==> config.mk <==
export PLATFORM = asap7
export DESIGN_NAME = seg7_scan_driver
export DESIGN_NICKNAME = d
export VERILOG_FILES = /design/src/rtl/seg7_scan_driver.sv
export SDC_FILE = /design/constraint.sdc
export NUM_CORES = 1
export LEC_CHECK = 0
export ABC_AREA = 1
export BUFFER_PORTS_ARGS = -buffer_cell BUFx4_ASAP7_75t_R
export CAP_MARGIN = 5
export CORE_ASPECT_RATIO = 0.6
export CORE_MARGIN = 1.2
export CORE_UTILIZATION = 40
export CORNER = TC
export CTS_BUF_LIST = BUFx4_ASAP7_75t_R
export CTS_CLUSTER_DIAMETER = 40
export DETAILED_ROUTE_END_ITERATION = 16
export HOLD_SLACK_MARGIN = 5.0
export SKIP_CTS_REPAIR_TIMING = 1
export SYNTH_ARGS = -nofsm -noshare
export SYNTH_HDL_FRONTEND = slang
export SYNTH_SLANG_ARGS = --single-unit
==> constraint.sdc <==
# times in ps, capacitances in fF
create_clock -name clk -period 285 [get_ports clk]
set_input_delay 28.5 -clock clk [delete_from_list [all_inputs] [get_ports clk]]
set_output_delay 28.5 -clock clk [all_outputs]
set_load 1 [all_outputs]
==> src/rtl/seg7_scan_driver.sv <==
// Multiplexed 8-digit hex scan driver for active-low common-anode 7-segment displays.
// Optional macro SEG7_LEADING_ZERO_BLANK_EN blanks leading zero digits (digit 0 always lit).
module seg7_scan_driver #(
  parameter int REFRESH_DIV = 100000
) (
  input  logic        clk,
  input  logic        reset,
  input  logic [31:0] numero_entrada,
  input  logic        power_on,
  output logic [7:0]  ANODO,
  output logic [6:0]  SEG,
  output logic        frame_done
);

  localparam int               CNT_W    = $clog2(REFRESH_DIV);
  localparam logic [CNT_W-1:0] CNT_LAST = CNT_W'(REFRESH_DIV - 1);

  logic [CNT_W-1:0] count_reg;
  logic [2:0]       index_reg;
  logic [31:0]      snapshot_reg;
  logic [7:0]       anodo_reg;
  logic [6:0]       seg_reg;
  logic             frame_done_reg;

  logic             tick;
  logic             frame_end;
  logic [7:0]       digit_lit;
  logic [3:0]       nibble;
  logic [7:0]       anodo_next;
  logic [6:0]       seg_next;

  assign tick      = (count_reg == CNT_LAST);
  assign frame_end = tick && (index_reg == 3'd7);
  assign nibble    = snapshot_reg[{index_reg, 2'b00} +: 4];

  function automatic logic [6:0] hex_decode(input logic [3:0] value);
    logic [6:0] pattern;
    case (value)
      4'h0: pattern = 7'h40;
      4'h1: pattern = 7'h79;
      4'h2: pattern = 7'h24;
      4'h3: pattern = 7'h30;
      4'h4: pattern = 7'h19;
      4'h5: pattern = 7'h12;
      4'h6: pattern = 7'h02;
      4'h7: pattern = 7'h78;
      4'h8: pattern = 7'h00;
      4'h9: pattern = 7'h10;
      4'hA: pattern = 7'h08;
      4'hB: pattern = 7'h03;
      4'hC: pattern = 7'h46;
      4'hD: pattern = 7'h21;
      4'hE: pattern = 7'h06;
      default: pattern = 7'h0E;
    endcase
    return pattern;
  endfunction

  // A digit is lit unless it is a leading zero (only when blanking is compiled in).
  for (genvar gi = 0; gi < 8; gi++) begin : g_lit
`ifdef SEG7_LEADING_ZERO_BLANK_EN
    if (gi == 0) begin : g_first
      assign digit_lit[gi] = 1'b1;
    end else begin : g_upper
      assign digit_lit[gi] = |snapshot_reg[31:4*gi];
    end
`else
    assign digit_lit[gi] = 1'b1;
`endif
  end

  always_comb begin
    anodo_next = 8'hFF;
    seg_next   = 7'h7F;
    if (power_on && digit_lit[index_reg]) begin
      anodo_next[index_reg] = 1'b0;
      seg_next              = hex_decode(nibble);
    end
  end

  always_ff @(posedge clk) begin
    if (reset) begin
      count_reg      <= '0;
      index_reg      <= 3'd0;
      snapshot_reg   <= 32'h0;
      anodo_reg      <= 8'hFF;
      seg_reg        <= 7'h7F;
      frame_done_reg <= 1'b0;
    end else begin
      count_reg <= tick ? '0 : count_reg + 1'b1;
      if (tick) begin
        index_reg <= index_reg + 3'd1;
      end
      // The displayed value only changes at frame boundaries to avoid torn numbers.
      if (frame_end) begin
        snapshot_reg <= numero_entrada;
      end
      frame_done_reg <= frame_end;
      anodo_reg      <= anodo_next;
      seg_reg        <= seg_next;
    end
  end

  assign ANODO      = anodo_reg;
  assign SEG        = seg_reg;
  assign frame_done = frame_done_reg;

endmodule

==> Word level (Yosys, flattened, before mapping) <==
Memory sizes are Yosys's and may differ from the RTL's. A register that Yosys moved wholly into a read port is not among the register bits.
Index checks and enable logic that the tools add are counted.
{ "op_classes": {"n_eq_ne": 2, "order_cmp": 2, "bitwise": 2, "n_mux": 5, "n_reduce_logical": 5, "shift": 1, "addsub": 2} }
{ "ops": {"columns": ["cell", "n"], "rows": [
  ["$shiftx 32x6->4", 1],
  ["$add 17x1->17 const B", 1],
  ["$eq 17x17->1 const B", 1],
  ["$not 8->8", 1],
  ["$mux 3", 2],
  ["$lt 3x4->1 const B", 1],
  ["$reduce_or 2->1", 2],
  ["$add 3x1->3 const B", 1],
  ["$demux 1 s3", 1],
  ["$eq 3x3->1 const B", 1],
  ["$ge 3x1->1 const B", 1],
  ["$logic_and 1x1->1", 3],
  ["$mux 1", 2],
  ["$not 1->1", 1]
]} }
{ "word_totals": {"output_inout_bits": 16, "word_cells": 26, "n_memories": 2, "romBits": 120, "in_bits": 35, "ff_bits": 61} }
{ "mem_list": {"columns": ["name", "depth", "width", "rd", "rd_ports_with_merged_regs", "wr", "line_no", "rtl"], "rows": [
  ["(no name shown)", 16, 7, 1, 1, 0, "38", "case (value)"],
  ["(no name shown)", 8, 1, 1, 1, 0, "75", "if (power_on && digit_lit[index_reg]) begin"]
]} }

==> Logic depth before layout (Yosys ltp) <==
Gate-level depths: netlist (run 1).
{ "logic_depth": {"depth_word": 5, "mapped_depth": 12, "mapped_depth_nobuf": 10} }

==> Worst setup path before layout (run 1) <==
No wires, ideal clock.
{ "synth_timing": {"kind": "register -> register", "start": "register count_reg[0]", "end": "register count_reg[13]", "path_buffers": 0, "t_arrival_ps": 260.7, "setup_time_ps": 19.2, "t_required_ps": 265.8, "setup_slack_ps": 5.2, "period_less_slack_ps": 279.8, "path_stages_with_launch": 11, "path_cell_list": "DFFHQNx1 NOR2x2 NAND2x2 NOR2x2 NAND2x1 NOR2x2 AND2x2 INVx2 NOR2x1 XOR2x2 NOR2x2"} }
{ "synth_between": {"elab_chain_cells": 2, "elab_cells_between_ends": 3, "cone_classes": "1 x add/sub; 1 x eq/ne; 1 x reduce/logical"} }
{ "synth_rtl": {"columns": ["element", "line_no", "rtl"], "rows": [
  ["from (decl)", "18", "logic [CNT_W-1:0] count_reg;"],
  ["from (signal assigned)", "90", "count_reg <= tick ? '0 : count_reg + 1'b1;"],
  ["parallel branches: the longest is 2 deep, another holds $add 17x1->17", null, null]
]} }
Parallel ways; which one is timed is not known.
A chain may end at the register's enable or synchronous reset.

==> Worst setup path after layout (run 1) <==
{ "layout_timing": {"start": "register index_reg[0]", "end": "register seg_reg[0], in the netlist SEG[0]"} }
{ "layout_between": {"elab_chain_cells": 1} }
{ "layout_rtl": {"columns": ["element", "line_no", "rtl"], "rows": [
  ["from (decl)", "19", "logic [2:0] index_reg;"],
  ["from (signal assigned)", "92", "index_reg <= index_reg + 3'd1;"],
  ["$shiftx 32x6->4", "34", "assign nibble = snapshot_reg[{index_reg, 2'b00} +: 4];"],
  ["to (decl)", "22", "logic [6:0] seg_reg;"]
]} }
No other way between the ends.

==> results of run 1 <==
## layout by cell type, fill, tap and decap left out, types with 6 or more instances in the layout
cell	instances
BUFx3	26
AO21x1	6
DFFHQNx1	68
OR3x1	10
OAI21x1	51
AND2x2	6
NAND2x1	41
NAND3x1	36
BUFx4	60
BUFx2	36
NAND2x2	6
AOI21x1	58
AND3x1	15
NOR2x2	12
INVx2	10
INVx1	79
NOR2x1	33
BUFx6f	8
## cell families (layout without fill, tap and decap cells)
kind of cell,Yosys count,after routing
flops,68,68
buf+inv,118,229
compound gates,122,122
simple gates,168,168
xor+xnor,2,2
## worst register-to-register path: stages (launching register included)
cell      delay, ps
DFFHQNx1         55
BUFx6f           30
INVx8            22
NAND2x1          16
AOI21x1          16
OAI21x1          16
NAND2x2          30
AND2x2           33
INVx2            12
NAND2x1          13
AOI21x1          12
NAND2x1          15
## path summary, 6_finish.rpt
| kind | from | end | slack (ps) |
|---|---|---|---|
| worst max-delay path | index_reg[0] | SEG[0] | 4 |
| worst min register to register | count_reg[9] | count_reg[9] | 65 |
| worst max register to register | index_reg[0] | SEG[0] | 4 |
| worst min-delay path | numero_entrada[21] | snapshot_reg[21] | 14 |
## per-stage QoR
stage                     instances  worst slack, ps  util (%)  area, um2
after floorplan                 478            5.179         -      60.30
after global placement          596           -3.137     46.45      67.24
after detailed placement        596           -3.357     46.45      67.24
after CTS                       612           -1.820     47.44      68.67
after global routing            657           -6.034     50.18      72.64
final                           657            4.482     50.18      72.64
## per-layer routing
metal	up-vias	share of wire [%]	track usage [%]	routed length (um)
M5	0	2.5	1.510	28
M6	0	0	0	0
M7	-	0	0	0
M3	154	40	10.45	454
M1	1732	-	-	-
M4	34	6.6	2.361	75
M2	2170	51	18.12	577
## report_power, final
group	switching, W	internal, W
Combinational	0.0000168	0.0000233
Clock	0.000104	0.0000696
Sequential	0.00000140	0.000282
## area by class of cell
type,instances,share of cell area (%)
multi-input combinational,292,45.60
sequential,68,27.30
tap,68,2.730
timing repair buffer,124,16.66
clock inverter,6,0.5620
clock buffer,10,1.405
inverter,89,5.741
==> out/summary.txt, run 1 <==
CP Capture Type: flip-flop
CTS tree: built
Root Driver: BUFx4
first drt pass iteration count: 4
P&R area growth vs syn: 20.45%
H-Tree Depth: 3
Multi-input gate area: 33.13 um2
Core Area: 144.8 um2
Die Height: 11.91 um
ys async rst share: 0%
Die W: 18.25 um
worst path buffer plus inverter count: 3
Leakage: 71.95 nW
DRT antenna net count: 0
CP max stage cell: DFFHQNx1
TNS Setup: 0 ps
GRT Residual Overflow: 0
register area share after synthesis: 32.88%
Max Fclk: 3565 MHz
Initial Util: 41.66%
top post-synthesis cells by count: INVx1, DFFHQNx1, AOI21x1
max incr delay on CP: 55 ps
Critical Path Stages: 11
largest net degree at the start of global routing: 32
Cells after Synth: 478
Hold Vio Cnt, Final: 0
number of global-route vias before repair: 3697
WHS Path Cells: 4
clock skew: 4.140 ps
initial drt markers: 78
Worst Hold Class: input port to flip-flop
Worst-Skew Late Latency: 63 ps
ANT cells: 0
DRC: 0
R2R cell count: 11
clock net sink count: 68
crit-path cells: BUFx6f -> INVx8 -> NAND2x1 -> AOI21x1 -> OAI21x1 -> NAND2x2 -> AND2x2 -> INVx2 -> NAND2x1 -> AOI21x1 -> NAND2x1
Synth top area share: 32.88%
Detailed Route WL: 1135 um
crit path max fanout: 16
startpoint types: flip-flop
CTS Buf Count: 9
maximum clock path buffer count: 2
Port-buffer cells: 50
share of layout cells above drive strength 1: 30.73%
RSZ-0062 raised after global routing: yes
area share of and/or/nand/nor cells after synthesis: 30.56%
synth unique cells: 28
worst-margin pin slew: 102.0 ps
ys flop type: DFFHQNx1
CP arrival: 330 ps
synthesis-stage register bit count: 68
Synth Warn #: 1
post-synth top area cell: DFFHQNx1
status: complete, no violations
Routability Congestion: 0.5744
DR vias/cell: 6.225
first-pass GRT wire length: 1859 um
clock-pin slew on the worst setup and hold paths: 23 ps
count leader, synth: INVx1
final setup fails: 0
Largest delay share family, worst path: simple AND/OR/NAND/NOR gates
synthesized cell area: 60.30 um2
max reg flops: 32
cell mode on critical path: NAND2x1
xor and xnor fraction of the mapped netlist area: 0.5319%
pwr dens: 6853 nW/um2
Fill cells: 727
die area: 217.4 um2
Max Slew Vio Count: 0
Mapped Nets: 513
post-synthesis compound-gate area fraction: 23.43%
nets@finish: 619
hold slack final: 13.85 ps
Vias: 4090
main combinational cell family by area after synthesis: simple AND/OR/NAND/NOR gates
Final min period: 280.5 ps
worst vdd ir: 2976 uV
final worst-path cycle share: 98.43%
top post-synthesis cells by area: DFFHQNx1, AOI21x1, OAI21x1
Design Power: 0.0004978 W
post-synthesis adder-cell area fraction: 0%
drt wl/cell: 1.728 um
gr usage total: 6.646%
MaxCap Viol Count: 0
Seq. cell area: 19.83 um2
Site Rows: 34
relative slew slack: 68.12%
Crit Path Class: flip-flop to flip-flop
Final HPWL DP: 890.6 um
IO Count: 51
syn_area_per_cell: 0.1262 um2
Worst EP required: 335 ps
No activity file was read; power rests on OpenSTA's default activity.
==> inputs of run 2 (changes only) <==
--- a/config.mk
+++ b/config.mk
@@ -9,13 +9,13 @@
 export BUFFER_PORTS_ARGS = -buffer_cell BUFx4_ASAP7_75t_R
 export CAP_MARGIN = 5
 export CORE_ASPECT_RATIO = 0.6
-export CORE_MARGIN = 1.2
 export CORE_UTILIZATION = 40
 export CORNER = TC
 export CTS_BUF_LIST = BUFx4_ASAP7_75t_R
 export CTS_CLUSTER_DIAMETER = 40
 export DETAILED_ROUTE_END_ITERATION = 16
 export HOLD_SLACK_MARGIN = 5.0
+export REMOVE_ABC_BUFFERS = 1
 export SKIP_CTS_REPAIR_TIMING = 1
 export SYNTH_ARGS = -nofsm -noshare
 export SYNTH_HDL_FRONTEND = slang
==> run 2 against run 1 <==
Effect of this change: the flow now finishes with violations (setup timing); hold slack worse by 2.3 ps; count of clock-buffer cells in the layout is 1 lower; sequential cell count stayed put; first-iteration DRC count is 1.3% lower; clock power hardly changed; critical path depth stayed put; critical path type unchanged; clock skew is 0.20 ps higher; core utilization is 0.051 points lower; wire length is 1.9% lower; sequential power hardly changed; largest power group unchanged; sequential share of layout area is 0.066 points lower; critical endpoint unchanged.
==> out/summary.txt, run 2 (synthesis gave the netlist of run 1 again) <==
RSZ-0062 raised after global routing: yes
Hold Vio Cnt, Final: 0
gr usage total: 6.704%
final worst setup slack: -1.071 ps
CP Capture Type: flip-flop
violated checks: setup timing
Critical Path Stages: 11
M2 capacity usage during global routing: 18.00%
Final HPWL DP: 827.6 um
CTS tree: built
Seq. cell area: 19.83 um2
Die W: 17.85 um
maximum clock path buffer count: 2
largest net degree at the start of global routing: 33
first drt pass iteration count: 3
Final min period: 286.1 ps
CP arrival: 337 ps
hold slack final: 11.54 ps
M4 usage: 2.966%
GRT Residual Overflow: 0
initial drt markers: 77
CP max stage cell: DFFHQNx1
Worst-Skew Late Latency: 64 ps
Max Fclk: 3496 MHz
Sw Ratio: 25.53%
Placed Instance Area: 66.92 um2
dpl ws: -2.590 ps
R2R cell count: 11
Seq pwr share: 56.8%
Root Driver: BUFx4
final setup fails: 2
Fill cells: 730
switching power: 0.0001276 W
status: finished with violations
worst path buffer plus inverter count: 3
TNS Setup: -1.535 ps
clock net sink count: 68
DRC: 0
WHS Path Cells: 4
Crit Path Class: flip-flop to flip-flop
clock-pin slew on the worst setup and hold paths: 25 ps
clock skew: 4.340 ps
final worst-path cycle share: 100.4%
Multi-input gate area: 33.40 um2
Largest delay share family, worst path: simple AND/OR/NAND/NOR gates
Leakage: 71.83 nW
DR vias/cell: 6.152
max incr delay on CP: 65 ps
share of layout cells above drive strength 1: 31.86%
worst vdd ir: 2329 uV
max reg flops: 32
pwr dens: 6863 nW/um2
GRT Max-Usage Layer: M2
drt wl/cell: 1.691 um
Worst EP required: 335 ps
Worst Hold Class: input port to flip-flop
first-pass GRT wire length: 1785 um
FF-to-FF setup slack: -1 ps
ANT cells: 0
final instance area: 72.81 um2
crit path max fanout: 5
Die Height: 11.51 um
combinational power share: 8.1%
crit-path cells: BUFx6f -> BUFx6f -> BUFx3 -> NAND2x1 -> AOI21x1 -> OAI21x1 -> NAND2x2 -> NAND2x2 -> AOI21x1 -> NAND2x1 -> NAND2x1
Core Area: 145.2 um2
number of global-route vias before repair: 3628
startpoint types: flip-flop
worst-margin pin slew: 146.1 ps
P&R area growth vs syn: 20.74%
most frequent cells in the layout: INVx1, DFFHQNx1, BUFx4
cell mode on critical path: NAND2x1
Detailed Route WL: 1113 um
internal power: 0.0003721 W
nets@finish: 620
Routability Congestion: 0.5560
relative slew slack: 54.34%
commonest non-fill, non-tap cell in the layout: INVx1
Vias: 4048
Site Rows: 34
die area: 205.5 um2
Max Slew Vio Count: 0
M3 Resource Use GR: 10.67%
Clock Power Share: 35.1%
Initial Util: 41.52%
Port-buffer cells: 50
Design Power: 0.0004997 W
MaxCap Viol Count: 0
CTS Buf Count: 9
DRT antenna net count: 0
IO Count: 51
H-Tree Depth: 3
==> run 2: path summary, 6_finish.rpt <==
| kind | start | to |
|---|---|---|
| worst min register to register | snapshot_reg[17] | snapshot_reg[17] |
| worst max-delay path | index_reg[0] | SEG[0] |
| worst max register to register | index_reg[0] | SEG[0] |
| worst min-delay path | numero_entrada[0] | snapshot_reg[0] |
==> run 2: stage by stage <==
| step | cells | util [%] |
|---|---|---|
| 2_1_floorplan | 449 | - |
| 3_3_place_gp | 595 | 46.08 |
| 3_5_place_dp | 595 | 46.08 |
| 4_1_cts | 611 | 47.07 |
| 5_1_grt | 658 | 50.13 |
| 6_report | 658 | 50.13 |
==> run 2: layout make-up <==
class                      count  area share [%]
clock inverter                 7          0.7209
clock buffer                   9           1.262
timing repair buffer         124           16.28
inverter                      89           5.787
multi-input combinational    292           45.88
timing repair inverter         1          0.1201
tap                           68           2.723
sequential                    68           27.23
==> run 2: worst register-to-register path, delay by kind of cell (launching register included) <==
kind / cells / stage delay (ps)
buf+inv: 3 / 71
compound gates: 3 / 54
flops: 1 / 65
simple gates: 5 / 83
==> run 2: power groups by stage <==
| stage | logic, W | clock network, W | registers (W) |
|---|---|---|---|
| final | 0.0000404 | 0.000176 | 0.000284 |
| after global routing | 0.0000425 | 0.000189 | 0.000284 |
| after CTS | 0.0000325 | 0.000178 | 0.000284 |
| after detailed placement | 0.0000324 | 0 | 0.000296 |
| after global placement | 0.0000322 | 0 | 0.000296 |
| after floorplan | 0.00000848 | 0 | 0.000296 |
==> run 2: metal layers <==
layer | vias up | wire length [um]
M1 | 1734 | -
M2 | 2134 | 543
M3 | 148 | 460
M4 | 32 | 84
M5 | 0 | 25
M6 | 0 | 0
M7 | - | 0
